--- config.mk ---
export PLATFORM = ihp-sg13g2
export DESIGN_NAME = seven_seg_scan_ctrl
export DESIGN_NICKNAME = d
export VERILOG_FILES = /design/src/rtl/seven_seg_scan_ctrl.sv
export SDC_FILE = /design/constraint.sdc
export NUM_CORES = 1
export LEC_CHECK = 0
export BUFFER_PORTS_ARGS = -buffer_cell sg13g2_buf_4
export CORE_UTILIZATION = 30
export DETAILED_ROUTE_END_ITERATION = 10
export PLACE_DENSITY = 0.46
export SYNTH_ARGS = -nofsm -noshare
export SYNTH_HDL_FRONTEND = slang
export SYNTH_SLANG_ARGS = --single-unit
--- constraint.sdc ---
create_clock -name clk -period 1.34 [get_ports clk]
set_input_delay 0.268 -clock clk [delete_from_list [all_inputs] [get_ports clk]]
set_output_delay 0.268 -clock clk [all_outputs]
set_load 0.05 [all_outputs]
--- src/rtl/seven_seg_scan_ctrl.sv ---
// -----------------------------------------------------------------------------
// seven_seg_scan_ctrl
//
// Time-multiplexed scan controller for a multi-digit common-segment
// seven-segment display. One shared BCD-to-segment decoder is fed one stored
// nibble at a time; each refresh slot is a blanking gap followed by the digit
// being shown, scanning digit 0 up to digit NUM_DIGITS-1 and wrapping.
//
// New BCD words are double-buffered (pending -> active) and only take effect
// at a frame boundary, so a displayed frame never mixes two loaded words.
//
// Ports:
//   clk        system clock, all logic on the rising edge
//   rst_n      synchronous active-low reset
//   enable     1 = scanning runs, 0 = display off (blank)
//   load       single-cycle strobe capturing bcd_in
//   bcd_in     packed BCD word, nibble i = digit i
//   lz_en      leading-zero suppression enable (sampled live)
//   digit_bcd  nibble to the shared decoder, 4'hF = blank
//   digit_en   one-hot active-high digit enable, all-zero when blanked
//   frame_done one-cycle pulse after the last slot of each frame
// -----------------------------------------------------------------------------
module seven_seg_scan_ctrl #(
  parameter int NUM_DIGITS   = 4,
  parameter int REFRESH_DIV  = 50000,
  parameter int BLANK_CYCLES = 16
) (
  input  logic                    clk,
  input  logic                    rst_n,
  input  logic                    enable,
  input  logic                    load,
  input  logic [4*NUM_DIGITS-1:0] bcd_in,
  input  logic                    lz_en,
  output logic [3:0]              digit_bcd,
  output logic [NUM_DIGITS-1:0]   digit_en,
  output logic                    frame_done
);

  localparam int MAX_CYC = (REFRESH_DIV > BLANK_CYCLES) ? REFRESH_DIV : BLANK_CYCLES;
  localparam int CNT_W   = $clog2(MAX_CYC) + 1;
  localparam int IDX_W   = (NUM_DIGITS > 1) ? $clog2(NUM_DIGITS) : 1;

  localparam logic [CNT_W-1:0] REFRESH_LAST = CNT_W'(REFRESH_DIV - 1);
  localparam logic [CNT_W-1:0] BLANK_LAST   = CNT_W'(BLANK_CYCLES - 1);
  localparam logic [IDX_W-1:0] IDX_LAST     = IDX_W'(NUM_DIGITS - 1);
  localparam logic [3:0]       BLANK_CODE   = 4'hF;

  typedef enum logic [1:0] {
    IDLE  = 2'd0,
    BLANK = 2'd1,
    SHOW  = 2'd2
  } state_t;

  state_t                  state;
  logic [IDX_W-1:0]        index;
  logic [CNT_W-1:0]        count;
  logic [4*NUM_DIGITS-1:0] active;
  logic [4*NUM_DIGITS-1:0] pending;
  logic                    pending_valid;
  logic                    frame_end;

  // One-hot enable pattern for the given digit index.
  function automatic logic [NUM_DIGITS-1:0] digit_onehot(input logic [IDX_W-1:0] idx);
    logic [NUM_DIGITS-1:0] r;
    r      = '0;
    r[idx] = 1'b1;
    return r;
  endfunction

  // Nibble presented for digit idx: blanked when leading-zero suppression is
  // on, the digit is not digit 0, and it and every more significant nibble
  // are zero.
  function automatic logic [3:0] shown_nibble(input logic [IDX_W-1:0]        idx,
                                              input logic [4*NUM_DIGITS-1:0] word,
                                              input logic                    lz);
    logic upper_zero;
    upper_zero = 1'b1;
    for (int i = 0; i < NUM_DIGITS; i++) begin
      if ((i >= int'(idx)) && (word[4*i +: 4] != 4'h0)) begin
        upper_zero = 1'b0;
      end else begin
        upper_zero = upper_zero;
      end
    end
    if (lz && (idx != '0) && upper_zero) begin
      return BLANK_CODE;
    end else begin
      return word[4*int'(idx) +: 4];
    end
  endfunction

  // Last cycle of the last digit's show slot while scanning stays enabled.
  assign frame_end = enable && (state == SHOW) && (count == REFRESH_LAST) &&
                     (index == IDX_LAST);

  // Scan sequencer: state, digit index, slot counter and registered outputs.
  always_ff @(posedge clk) begin
    if (!rst_n) begin
      state      <= IDLE;
      index      <= '0;
      count      <= '0;
      digit_bcd  <= BLANK_CODE;
      digit_en   <= '0;
      frame_done <= 1'b0;
    end else begin
      frame_done <= 1'b0;
      if (!enable) begin
        state     <= IDLE;
        index     <= '0;
        count     <= '0;
        digit_bcd <= BLANK_CODE;
        digit_en  <= '0;
      end else begin
        case (state)
          IDLE: begin
            state     <= BLANK;
            index     <= '0;
            count     <= '0;
            digit_bcd <= BLANK_CODE;
            digit_en  <= '0;
          end
          BLANK: begin
            if (count == BLANK_LAST) begin
              // Outputs for the first show cycle are set up on this edge.
              state     <= SHOW;
              count     <= '0;
              digit_en  <= digit_onehot(index);
              digit_bcd <= shown_nibble(index, active, lz_en);
            end else begin
              count     <= count + CNT_W'(1);
              digit_en  <= '0;
              digit_bcd <= BLANK_CODE;
            end
          end
          SHOW: begin
            if (count == REFRESH_LAST) begin
              state     <= BLANK;
              count     <= '0;
              digit_en  <= '0;
              digit_bcd <= BLANK_CODE;
              if (index == IDX_LAST) begin
                index      <= '0;
                frame_done <= 1'b1;
              end else begin
                index <= index + IDX_W'(1);
              end
            end else begin
              // Re-evaluated every cycle so lz_en changes take effect live.
              count     <= count + CNT_W'(1);
              digit_en  <= digit_onehot(index);
              digit_bcd <= shown_nibble(index, active, lz_en);
            end
          end
          default: begin
            state     <= IDLE;
            index     <= '0;
            count     <= '0;
            digit_bcd <= BLANK_CODE;
            digit_en  <= '0;
          end
        endcase
      end
    end
  end

  // Display word double buffer: active changes only while idle or at a frame
  // boundary; a load landing on the boundary itself wins over pending.
  always_ff @(posedge clk) begin
    if (!rst_n) begin
      active        <= '0;
      pending       <= '0;
      pending_valid <= 1'b0;
    end else begin
      if ((state == IDLE) && load) begin
        active <= bcd_in;
      end else if (frame_end && load) begin
        active        <= bcd_in;
        pending_valid <= 1'b0;
      end else if (frame_end && pending_valid) begin
        active        <= pending;
        pending_valid <= 1'b0;
      end else if (load) begin
        pending       <= bcd_in;
        pending_valid <= 1'b1;
      end else begin
        active <= active;
      end
    end
  end

endmodule
== Word level (Yosys, flattened, before mapping) ==
Index checks and enable logic that the tools add are counted.

* Mux-type cells: 38
* Equality and inequality tests: 7
* Reductions and logical operators: 27
* Shift-type cells: 1
* Add/subtract/negate cells: 2
* Bitwise operators: 4
* Magnitude comparators: 5

{| class="wikitable"
|+ Operator list
! operator !! number
|-
| 16-bit two-way mux || 3
|-
| 17-bit two-way mux || 2
|-
| 17-bit case mux with 2 select lines || 1
|-
| 4-bit two-way mux || 6
|-
| 17-bit by 1-bit adder with 17-bit output, second input constant || 1
|-
| 17-bit by 16-bit == test with 1-bit output, second input constant || 1
|-
| 17-bit by 4-bit == test with 1-bit output, second input constant || 1
|-
| 1-bit two-way mux || 17
|-
| 4-bit case mux with 2 select lines || 2
|-
| 4-bit nonzero test || 4
|-
| 16-bit by 5-bit indexed part select with 4-bit output || 1
|-
| 1-bit logical AND || 13
|-
| 2-bit two-way mux || 4
|-
| 2-bit AND reduction || 4
|-
| 4-bit AND reduction || 2
|-
| 2-bit case mux with 3 select lines || 1
|-
| 3-bit nonzero test || 2
|-
| 2-bit == test, second input constant || 2
|-
| 1-bit by 2-bit >= comparator with 1-bit output, first input constant || 2
|-
| 1-bit inverter || 4
|-
| 2-bit case mux with 2 select lines || 1
|-
| 2-bit by 3-bit < comparator with 1-bit output, second input constant || 1
|-
| 2-bit by 1-bit adder with 2-bit output, second input constant || 1
|-
| 1-bit demux with 2-bit select || 1
|-
| 7 further kinds || 7
|}

* Bits in registers: 63
* Logic and storage cells: 93
* Output and inout bits: 9
* Input port bits: 21

== Logic depth before layout (Yosys ltp) ==
Gate-level depths: netlist (run 1).

* Depth after elaboration: 14
* Gate-level depth with buffers: 8
* Mapped depth without buffers: 5

== Worst setup path after synthesis (run 1) ==
OpenSTA, ideal clock, no wires.

* Kind: register to register
* Start point: register count[1]
* End point: register pending[13]
* Path slack: 0.073 ns
* Required time: 1.222 ns
* Stages on the path, launching flop included: 7
* Library setup time: 0.118 ns
* Data arrival time: 1.149 ns
* Path buffers: 1
* Clock period less this slack: 1.267 ns
* Cell sequence: dfrbpq_1 > and4_2 > nand3_1 > nor4_2 > nor2_2 > buf_8 > mux2_1

* Longest elaborated chain between the ends: 6
* Elaborated cells between the ends (all ways): 8
* Those cells by class: eq/ne: 1; bitwise: 2; reduce/logical: 5

{| class="wikitable"
|+ Ends and longest elaborated chain
! item !! line !! source
|-
| start: declaration || 56 || <nowiki>logic [CNT_W-1:0] count;</nowiki>
|-
| start signal: assignment || 130 || <nowiki>count <= count + CNT_W'(1);</nowiki>
|-
| start signal: assignment || 149 || <nowiki>count <= count + CNT_W'(1);</nowiki>
|-
| 17-bit by 16-bit == test with 1-bit output * || 93 || <nowiki>assign frame_end = enable && (state == SHOW) && (count == REFRESH_LAST) &&</nowiki>
|-
| 1-bit logical AND * (2 in series) || 93 ||
|-
| 1-bit logical AND (on tied branches) || 179, 176 ||
|-
| 1-bit inverter (no line) || -- ||
|-
| 4-bit AND reduction (no line) * || -- ||
|-
| end signal: assignment || 183 || <nowiki>pending <= bcd_in;</nowiki>
|-
| end: declaration || 58 || <nowiki>logic [4*NUM_DIGITS-1:0] pending;</nowiki>
|}

Every way passes the cells marked *; elsewhere a longest branch is shown, timed or not.
A chain may end at the register's enable or synchronous reset.

== Worst setup path after layout (run 1) ==
* Start point: register count[3]
* End point: register digit_en[0]

* Longest elaborated chain between the ends: 3
* Elaborated cells between the ends (all ways): 5
* Those cells by class: eq/ne: 2; mux: 3

{| class="wikitable"
|+ Ends and longest elaborated chain
! item !! line !! source
|-
| 17-bit by 16-bit == test with 1-bit output or 17-bit by 4-bit == test with 1-bit output (tied branches) || 136, 123 ||
|-
| 4-bit two-way mux (on tied branches) || 136, 123 ||
|-
| 4-bit case mux with 2 select lines * || 114 || <nowiki>case (state)</nowiki>
|-
| end signal: assignment || 127 || <nowiki>digit_en <= digit_onehot(index);</nowiki>
|-
| end signal: assignment || 150 || <nowiki>digit_en <= digit_onehot(index);</nowiki>
|-
| end: declaration || 35 || <nowiki>output logic [NUM_DIGITS-1:0] digit_en,</nowiki>
|}

Marked as above.

==> results of run 1 <==
cells in the final DEF, fill, tap and decap left out:
cell / instances
dfrbpq_1: 63
tiehi: 63
buf_1: 51
a21oi_1: 37
and2_1: 35
buf_4: 31
nand2_1: 25
o21ai_1: 23
nor2_1: 21
buf_16: 16
inv_1: 12
mux2_1: 11
nor3_1: 10
buf_2: 10
nor4_1: 8
nand4_1: 8
xor2_1: 8
xnor2_1: 8
nand3_1: 7
mux2_2: 6
nor4_2: 5
nand2b_1: 5
mux4_1: 4
buf_8: 4
nor2b_1: 3
and3_1: 3
a21o_1: 2
nor2b_2: 1
and4_2: 1
and3_2: 1
nor3_2: 1
a21oi_2: 1
nand2_2: 1
nor2_2: 1
cell type report:
class	instances	area share [%]
multi-input cells	236	32.47
inverters	11	0.7572
repair buffers	95	12.41
flip-flops and latches	63	39.03
tie cells	63	5.782
clock buffers	17	9.477
clock inverters	1	0.06884
per-stage QoR:
stage          setup slack, ns  TNS (ns)
2_1_floorplan          0.07308         0
3_3_place_gp         -0.004201  -0.01154
3_5_place_dp          -0.02392  -0.08233
4_1_cts               0.005130         0
5_1_grt               0.009639         0
6_report               0.09251         0
kinds of logic after synthesis:
| kind of cell | share of synthesized area (%) |
|---|---|
| compound gates | 10.02 |
| other cells | 0.1245 |
| flops | 52.94 |
| simple gates | 21.32 |
| mux | 8.092 |
| buf+inv | 3.517 |
| xor+xnor | 3.984 |
flip-flops by register name (all words and copies together), names as in the netlist:
| register | count |
|---|---|
| pending_valid | 1 |
| count | 17 |
| frame_done | 1 |
| digit_bcd | 4 |
| digit_en | 4 |
| active | 16 |
| index | 2 |
| pending | 16 |
| state | 2 |
tightest hold or removal path, cell delays in order:
cell and delay (ns):
buf_4 0.08, o21ai_1 0.04, a21oi_1 0.03
power groups by stage:
| stage | Clock, mW | Sequential (mW) | Combinational (mW) |
|---|---|---|---|
| floorplan | 0 | 2.64 | 0.132 |
| global placement | 0 | 2.65 | 0.218 |
| detailed placement | 0 | 2.65 | 0.219 |
| CTS | 2.52 | 2.63 | 0.219 |
| global route | 2.61 | 2.63 | 0.249 |
| finish | 2.46 | 2.63 | 0.221 |
worst max-delay path by stage:
stage,end,slack (ns),cells past startpoint
2_1_floorplan,pending[13],0.07,6
3_3_place_gp,active[8],-0.004,8
3_5_place_dp,active[15],-0.02,7
4_1_cts,active[15],0.005,6
5_1_grt,active[10],0.01,6
6_report,digit_en[0],0.09,7
layer usage:
metal   vias up  GRT usage (%)  wire length (um)
Metal1     1447              -                 -
Metal2     1150          12.94              6084
Metal3       13          8.238              4693
Metal4        0              0                74
Metal5        -              0                 0
repair_timing:
| action | CTS | global route |
|---|---|---|
| pin swaps | 0 | 6 |
| setup endpoints to repair | 1 | 49 |
| gates resized for setup | 1 | 6 |
| setup buffers | 0 | 5 |
==> impl_metrics.env, run 1 <==
export IMPL_pin_count=30
export IMPL_vias_per_cell=5.370
export IMPL_row_count=36
export IMPL_timing_rr_start="count[3]"
export IMPL_cpMostUsedCell="buf_1"
export IMPL_hold_class="in2reg"
export IMPL_clk_insertion_delay_late_ns=0.29
export IMPL_critPathBufInv=2
export IMPL_ir_drop_v=0.02105
export IMPL_post_synth_inst_count=328
export IMPL_hold_depth=3
export IMPL_synth_top_area_share_pct=52.94
export IMPL_cts_clk_slew_worst_paths_ns=0.03
export IMPL_power_share_clock_pct=46.4
export IMPL_crit_path_cell_trace="and4_2, and3_2, buf_1, a21oi_1, o21ai_1, buf_1, nor3_1"
export IMPL_globalRouteTotalUtil_pct=5.162
export IMPL_cts_tree="done"
export IMPL_dieArea_um2=30420
export IMPL_fill_cells=1173
export IMPL_detailroute_via_count=2610
export IMPL_multiInputGateArea_um2=2567
export IMPL_endpoint_kind="register"
export IMPL_wire_per_inst_um=22.33
export IMPL_grt_pass1_wl_um=17600
export IMPL_max_cap_violations=0
export IMPL_min_from="rst_n"
export IMPL_drc=0
export IMPL_finalInstanceArea_um2=7907
export IMPL_dp_cells=463
export IMPL_grt_pass1_vias=2867
export IMPL_p_leak_nw=729.1
export IMPL_initialDrtViolationCount=85
export IMPL_final_core_util_pct=41.89
export IMPL_wl_um=10850
export IMPL_hold_violations=0
export IMPL_ys_warnings_count=1
export IMPL_clock_skew_final_ns=0.003979
export IMPL_rsz0062_at_grt="no"
export IMPL_slowest_stage="and4_2"
export IMPL_place_congestion=0.4607
export IMPL_fin_hold_ws_ns=0.1628
export IMPL_cts_buffers=17
export IMPL_postCtsHoldBufs=0
export IMPL_synth_most_common_cell="dfrbpq_1"
export IMPL_fanout_violations=1
export IMPL_r2r_end="digit_en[0]"
export IMPL_drtPass1Iterations=4
export IMPL_start_util_pct=30.88
export IMPL_synth_cell_types=28
export IMPL_io_buffer_count=29
export IMPL_antenna_found_initial=0
export IMPL_grt_max_degree=17
export IMPL_fp_coreArea_um2=18880
export IMPL_ys_top_cells_by_count="dfrbpq_1, a21oi_1, and2_1"
export IMPL_finalSetupViolations=0
export IMPL_clock_path_buffers=2
export IMPL_ys_flop_type="dfrbpq_1"
export IMPL_die_w_um=174.4
export IMPL_whs_endpoint="active[10]"
export IMPL_chipHeight_um=174.4
export IMPL_ctsHtreeMaxLevel=4
export IMPL_p_seq_share_pct=49.4
export IMPL_num_nets_final=508
export IMPL_required_ns=1.51
export IMPL_avgSynthCellArea_um2=17.77
export IMPL_ys_ff_latch=63
export IMPL_p_switching_uw=818.7
export IMPL_power_frac_comb_pct=4.2
export IMPL_syn_cell_area_um2=5830
export IMPL_fin_crit_ns=1.247
export IMPL_crit_start="count[3]"
export IMPL_n_antenna_cell=0
export IMPL_grt_ovfl_total=0
export IMPL_crit_type="reg2reg"
export IMPL_critPathLaunchType="register"
export IMPL_clock_sinks=63
export IMPL_swShare_pct=15.41
export IMPL_p_int_mw=4.492
export IMPL_seqCellArea_um2=3086
export IMPL_slowest_delay_ns=0.21
export IMPL_place_area_um2=7071
export IMPL_worst_slew_pin_slew_ns=0.2213
export IMPL_total_power_mw=5.311
export IMPL_r2r_slack_ns=0.09
export IMPL_slew_viol_final=0
export IMPL_yosysTopAreaCell="dfrbpq_1"
export IMPL_cp_max_fo=5
export IMPL_synthTopCellsByArea="dfrbpq_1, a21oi_1, and2_1"
export IMPL_maxSlewHeadroom_pct=91.18
export IMPL_ant_nets=0
export IMPL_reg2reg_depth=7
export IMPL_p_per_area_nw_per_um2=671.7
export IMPL_period_share_pct=93.10
export IMPL_max_freq_mhz=801.6
export IMPL_final_cells=486
export IMPL_yosysSeqAreaShare_pct=52.94
export IMPL_cts_root_buf="buf_8"
export IMPL_drive_above_1_share_pct=16.26
export IMPL_tapcell_inserted=0
export IMPL_crit_family="simple AND/OR/NAND/NOR gates"
export IMPL_area_growth_pct=35.64
export IMPL_dpl_hpwl_um=8481
export IMPL_outcome="finished, violations left"
export IMPL_critPathArrivalTime_ns=1.42
export IMPL_violations="max-fanout violations"
(Power assumes the default switching activity.)
==> run 2, diff against run 1 <==
--- a/config.mk
+++ b/config.mk
@@ -6,6 +6,7 @@
 export NUM_CORES = 1
 export LEC_CHECK = 0
 export BUFFER_PORTS_ARGS = -buffer_cell sg13g2_buf_4
+export CORE_MARGIN = 35
 export CORE_UTILIZATION = 30
 export DETAILED_ROUTE_END_ITERATION = 10
 export PLACE_DENSITY = 0.46
==> run 2 against run 1 <==
Against the previous run: the flow still finishes with violations (max-fanout violations); critical path depth shrank 1; sequential power barely moved; core utilization is 1.0 points lower.
==> impl_metrics.env, run 2 (same netlist as run 1, synthesis figures left out) <==
export IMPL_outcome="finished, violations left"
export IMPL_violations="max-fanout violations"
export IMPL_reg_top3="count x17, active x16, pending x16"
export IMPL_cts_buffers=17
export IMPL_min_from="rst_n"
export IMPL_required_ns=1.52
export IMPL_vias_per_cell=5.359
export IMPL_wl_um=11260
export IMPL_cp_max_fo=8
export IMPL_p_leak_nw=743.4
export IMPL_ir_drop_v=0.02593
export IMPL_drtPass1Iterations=4
export IMPL_worst_slew_pin_slew_ns=0.2227
export IMPL_cts_clk_slew_worst_paths_ns=0.03
export IMPL_grt_max_degree=17
export IMPL_grt_pass1_wl_um=17540
export IMPL_chipHeight_um=209.4
export IMPL_reg2reg_depth=6
export IMPL_grt_pass1_vias=2737
export IMPL_critPathLaunchType="register"
export IMPL_endpoint_kind="register"
export IMPL_start_util_pct=30.78
export IMPL_whs_endpoint="active[6]"
export IMPL_hold_class="in2reg"
export IMPL_largest_register_ffs=17
export IMPL_setup_tns_ns=0
export IMPL_finalSetupViolations=0
export IMPL_io_buffer_count=29
export IMPL_globalRouteTotalUtil_pct=3.551
export IMPL_fill_cells=1180
export IMPL_place_area_um2=6960
export IMPL_pin_count=30
export IMPL_fin_crit_ns=1.261
export IMPL_postCtsHoldBufs=0
export IMPL_row_count=36
export IMPL_clk_insertion_delay_late_ns=0.30
export IMPL_hold_violations=0
export IMPL_grt_ovfl_total=0
export IMPL_area_growth_pct=32.80
export IMPL_finalInstanceArea_um2=7742
export IMPL_cts_root_buf="buf_8"
export IMPL_regMostFlops="count"
export IMPL_wl_metal4_um=46
export IMPL_hold_depth=3
export IMPL_dieArea_um2=43850
export IMPL_fp_coreArea_um2=18940
export IMPL_r2r_slack_ns=0.08
export IMPL_slew_viol_final=0
export IMPL_p_per_area_nw_per_um2=686.1
export IMPL_max_cap_violations=0
export IMPL_tapcell_inserted=0
export IMPL_ctsHtreeMaxLevel=4
export IMPL_clock_path_buffers=2
export IMPL_wire_per_inst_um=23.90
export IMPL_n_antenna_cell=0
export IMPL_final_core_util_pct=40.87
export IMPL_initialDrtViolationCount=56
export IMPL_metal2Wirelength_um=6213
export IMPL_fin_hold_ws_ns=0.1600
export IMPL_period_share_pct=94.14
export IMPL_fanout_violations=1
export IMPL_drive_above_1_share_pct=15.92
export IMPL_max_freq_mhz=792.8
export IMPL_crit_type="reg2reg"
export IMPL_timing_rr_start="count[3]"
export IMPL_clock_sinks=63
export IMPL_cts_tree="done"
export IMPL_drc=0
export IMPL_layout_common_cells="dfrbpq_1, tiehi, buf_1"
export IMPL_detailroute_via_count=2524
export IMPL_die_w_um=209.4
export IMPL_antenna_found_initial=0
export IMPL_place_congestion=0.4853
export IMPL_total_power_mw=5.312
export IMPL_critPathArrivalTime_ns=1.44
export IMPL_r2r_end="digit_bcd[1]"
export IMPL_wl_metal3_um=4999
export IMPL_clock_skew_final_ns=0.01284
export IMPL_maxSlewHeadroom_pct=91.12
export IMPL_num_nets_final=493
export IMPL_dpl_hpwl_um=9003
export IMPL_ant_nets=0
run 2: cell types whose count changed in the layout (fill, tap and decap cells not counted), sizes merged:
cell	previous run	this run
buf	112	97
run 2: layout make-up:
class	instances	area, um2	share of cell area [%]
clock buffer	17	749.3	9.679
clock inverter	1	5.443	0.07031
inverter	11	59.88	0.7734
multi-input combinational	236	2551	32.95
sequential	63	3086	39.86
tie	63	457.2	5.906
timing repair buffer	80	832.8	10.76
run 2: timing repair:
action                                 4_1_cts  5_1_grt
setup buffers                                0        1
pin swaps                                    0        2
endpoints found under the hold margin        0        0
gates resized for setup                      1        4
setup endpoints to repair                    1       29
run 2: stage by stage:
| stage | instances | setup slack (ns) |
|---|---|---|
| 2_1_floorplan | 390 | 0.07308 |
| 5_1_grt | 471 | -0.002966 |
| 3_3_place_gp | 452 | 0.02476 |
| 4_1_cts | 470 | 0.0008176 |
| 6_report | 471 | 0.07857 |
| 3_5_place_dp | 452 | -0.009115 |
run 2: layer usage:
metal | track usage [%] | vias up | share of wire, %
Metal5 | 0 | - | 0
Metal3 | 5.840 | 10 | 44
Metal1 | - | 1414 | -
Metal4 | 0 | 0 | 0.41
Metal2 | 8.643 | 1100 | 55
run 2: where the power goes:
part           internal [mW]  switching (mW)  total [mW]
Combinational          0.104           0.114       0.218
Clock                   1.78           0.683        2.47
Sequential              2.60          0.0255        2.63
run 2: critical path, cell delays in order, from the launching register on:
cell and delay [ns]:
dfrbpq_1 0.20, and4_2 0.23, and3_2 0.22, a21oi_1 0.13, nor4_1 0.15, buf_1 0.14, nand2b_1 0.07
run 2: worst max-delay path by stage:
stage                  start      endpoint  slack (ns)  depth (start not counted)
finish              count[3]  digit_bcd[1]        0.08                          6
global route        count[8]   pending[15]      -0.003                          6
CTS                 count[3]    active[12]      0.0008                          6
detailed placement    enable    active[13]      -0.009                          7
global placement    count[3]     active[9]        0.02                          6
floorplan           count[1]   pending[13]        0.07                          6
==> run 3, diff against run 2 <==
--- a/config.mk
+++ b/config.mk
@@ -6,6 +6,7 @@
 export NUM_CORES = 1
 export LEC_CHECK = 0
 export BUFFER_PORTS_ARGS = -buffer_cell sg13g2_buf_4
+export CORE_ASPECT_RATIO = 1.75
 export CORE_MARGIN = 35
 export CORE_UTILIZATION = 30
 export DETAILED_ROUTE_END_ITERATION = 10
==> constraint.sdc (replaced) <==
create_clock -name clk -period 1.34 [get_ports clk]
set_input_delay 0.067 -clock clk [delete_from_list [all_inputs] [get_ports clk]]
set_output_delay 0.067 -clock clk [all_outputs]
set_load 0.05 [all_outputs]
==> run 3 against run 2 <==
Against the previous run: the run still ends with max-fanout violations unresolved; final cell count increased by 3.8%; via count is 3.8% higher; non-clock buffer count rose by 18; critical path type unchanged; wire length rose by 1.4%; clock skew down 0.0081 ns; setup slack lost 0.036 ns; sequential share of layout area fell by 1.6 points; flip-flop and latch count unchanged.
==> impl_metrics.env, run 3 (same netlist as run 1, synthesis figures left out) <==
export IMPL_outcome="finished, violations left"
export IMPL_violations="max-fanout violations"
export IMPL_cts_root_buf="buf_8"
export IMPL_crit_path_end="pending[3]"
export IMPL_die_w_um=175.4
export IMPL_start_util_pct=30.57
export IMPL_fin_hold_ws_ns=0.01645
export IMPL_crit_start="count[3]"
export IMPL_area_growth_pct=38.50
export IMPL_timing_rr_start="count[3]"
export IMPL_regMostFlops="count"
export IMPL_required_ns=1.51
export IMPL_drtPass1Iterations=4
export IMPL_dp_cells=448
export IMPL_detailroute_via_count=2620
export IMPL_chipHeight_um=254.4
export IMPL_dpl_hpwl_um=9199
export IMPL_maxSlewHeadroom_pct=87.89
export IMPL_antenna_found_initial=0
export IMPL_r2r_slack_ns=0.04
export IMPL_tapcell_inserted=0
export IMPL_cts_buffers=17
export IMPL_fanout_violations=1
export IMPL_cts_clk_slew_worst_paths_ns=0.03
export IMPL_ctsHtreeMaxLevel=4
export IMPL_io_buffer_count=29
export IMPL_globalRouteTotalUtil_pct=3.656
export IMPL_hold_class="in2reg"
export IMPL_largest_register_ffs=17
export IMPL_place_congestion=0.4794
export IMPL_slowest_stage="and4_2"
export IMPL_slew_viol_final=0
export IMPL_pin_count=30
export IMPL_critPathArrivalTime_ns=1.47
export IMPL_p_leak_nw=733.2
export IMPL_cts_tree="done"
export IMPL_clock_sinks=63
export IMPL_grt_pass1_wl_um=17860
export IMPL_fill_cells=1194
export IMPL_reg_top3="count x17, active x16, pending x16"
export IMPL_period_share_pct=96.79
export IMPL_grt_ovfl_total=0
export IMPL_wire_per_inst_um=23.34
export IMPL_reg2reg_depth=7
export IMPL_rsz0062_at_grt="yes"
export IMPL_hold_violations=0
export IMPL_cp_max_fo=8
export IMPL_grt_max_degree=17
export IMPL_final_common_cell="tiehi"
export IMPL_final_cells=489
export IMPL_setup_ws_ns=0.04298
export IMPL_initialDrtViolationCount=86
export IMPL_endpoint_kind="register"
export IMPL_n_antenna_cell=0
export IMPL_row_count=48
export IMPL_crit_type="reg2reg"
export IMPL_slowest_delay_ns=0.20
export IMPL_fin_crit_ns=1.297
export IMPL_setup_tns_ns=0
export IMPL_crit_path_cell_trace="and4_2, nand3_1, buf_4, nor4_2, nor2_2, buf_8, mux2_2"
export IMPL_max_freq_mhz=771.0
export IMPL_clk_insertion_delay_late_ns=0.29
export IMPL_hold_depth=3
export IMPL_drc=0
export IMPL_clock_skew_final_ns=0.004722
export IMPL_place_worst_setup_slack_ns=-0.003847
export IMPL_vias_per_cell=5.358
export IMPL_wl_um=11420
export IMPL_drive_above_1_share_pct=15.95
export IMPL_finalSetupViolations=0
export IMPL_num_nets_final=511
export IMPL_layout_common_cells="tiehi, dfrbpq_1, buf_1"
export IMPL_clock_path_buffers=2
export IMPL_critPathLaunchType="register"
export IMPL_worst_slew_pin_slew_ns=0.3037
export IMPL_grt_pass1_vias=2739
export IMPL_max_cap_violations=0
export IMPL_r2r_end="pending[3]"
export IMPL_ir_drop_v=0.005270
export IMPL_p_per_area_nw_per_um2=660.3
export IMPL_total_power_mw=5.331
export IMPL_ant_nets=0
export IMPL_dieArea_um2=44620
export IMPL_fp_coreArea_um2=19070
==> run 3: cell count changes in the layout (fill, tap and decap cells not counted), sizes merged <==
cell         previous run  this run
buf                    97        98
dlygate4sd3             0        17
==> run 3: stage by stage <==
step	instance area, um2	util, %
floorplan	6280	-
global placement	6933	36.35
detailed placement	6933	36.35
CTS	7965	41.76
global route	8074	42.33
finish	8074	42.33
==> run 3: worst min path at each step <==
stage,startpoint,endpoint,slack [ns]
after global placement,bcd_in[3],active[3],0.28
after floorplan,enable,index[1],0.16
final,rst_n,pending_valid,0.02
after CTS,rst_n,pending_valid,0.01
after detailed placement,bcd_in[6],active[6],0.28
after global routing,rst_n,pending_valid,0.03
==> run 3: routing by layer <==
metal,part of all wire [%],track usage [%],wire [um]
Metal5,0,0,0
Metal3,37,5.166,4259
Metal4,0.86,0,98
Metal2,62,9.956,7057
==> run 3: power by group <==
part | switching (mW) | internal (mW)
logic | 0.117 | 0.131
registers | 0.0279 | 2.60
clock network | 0.671 | 1.78
==> run 3: repair_timing <==
item	in CTS	in global routing
endpoints found under the hold margin	18	0
hold buffers	17	0
setup buffers	0	6
pin swaps	2	7
setup endpoints to repair	5	40
gates resized for setup	0	11
==> run 3: critical path, delay by kind of cell, from the launching register on <==
family	cells	cell delay, ns
flops	1	0.19
buf+inv	2	0.22
simple gates	4	0.62
mux	1	0.14
==> run 3: final cells by class <==
| cell class | instances | area, um2 | share of cell area [%] |
|---|---|---|---|
| sequential | 63 | 3092 | 38.29 |
| clock inverter | 1 | 5.443 | 0.06742 |
| inverter | 11 | 59.88 | 0.7416 |
| clock buffer | 17 | 749.3 | 9.281 |
| tie | 63 | 457.2 | 5.663 |
| timing repair buffer | 98 | 1143 | 14.16 |
| multi-input combinational | 236 | 2567 | 31.80 |
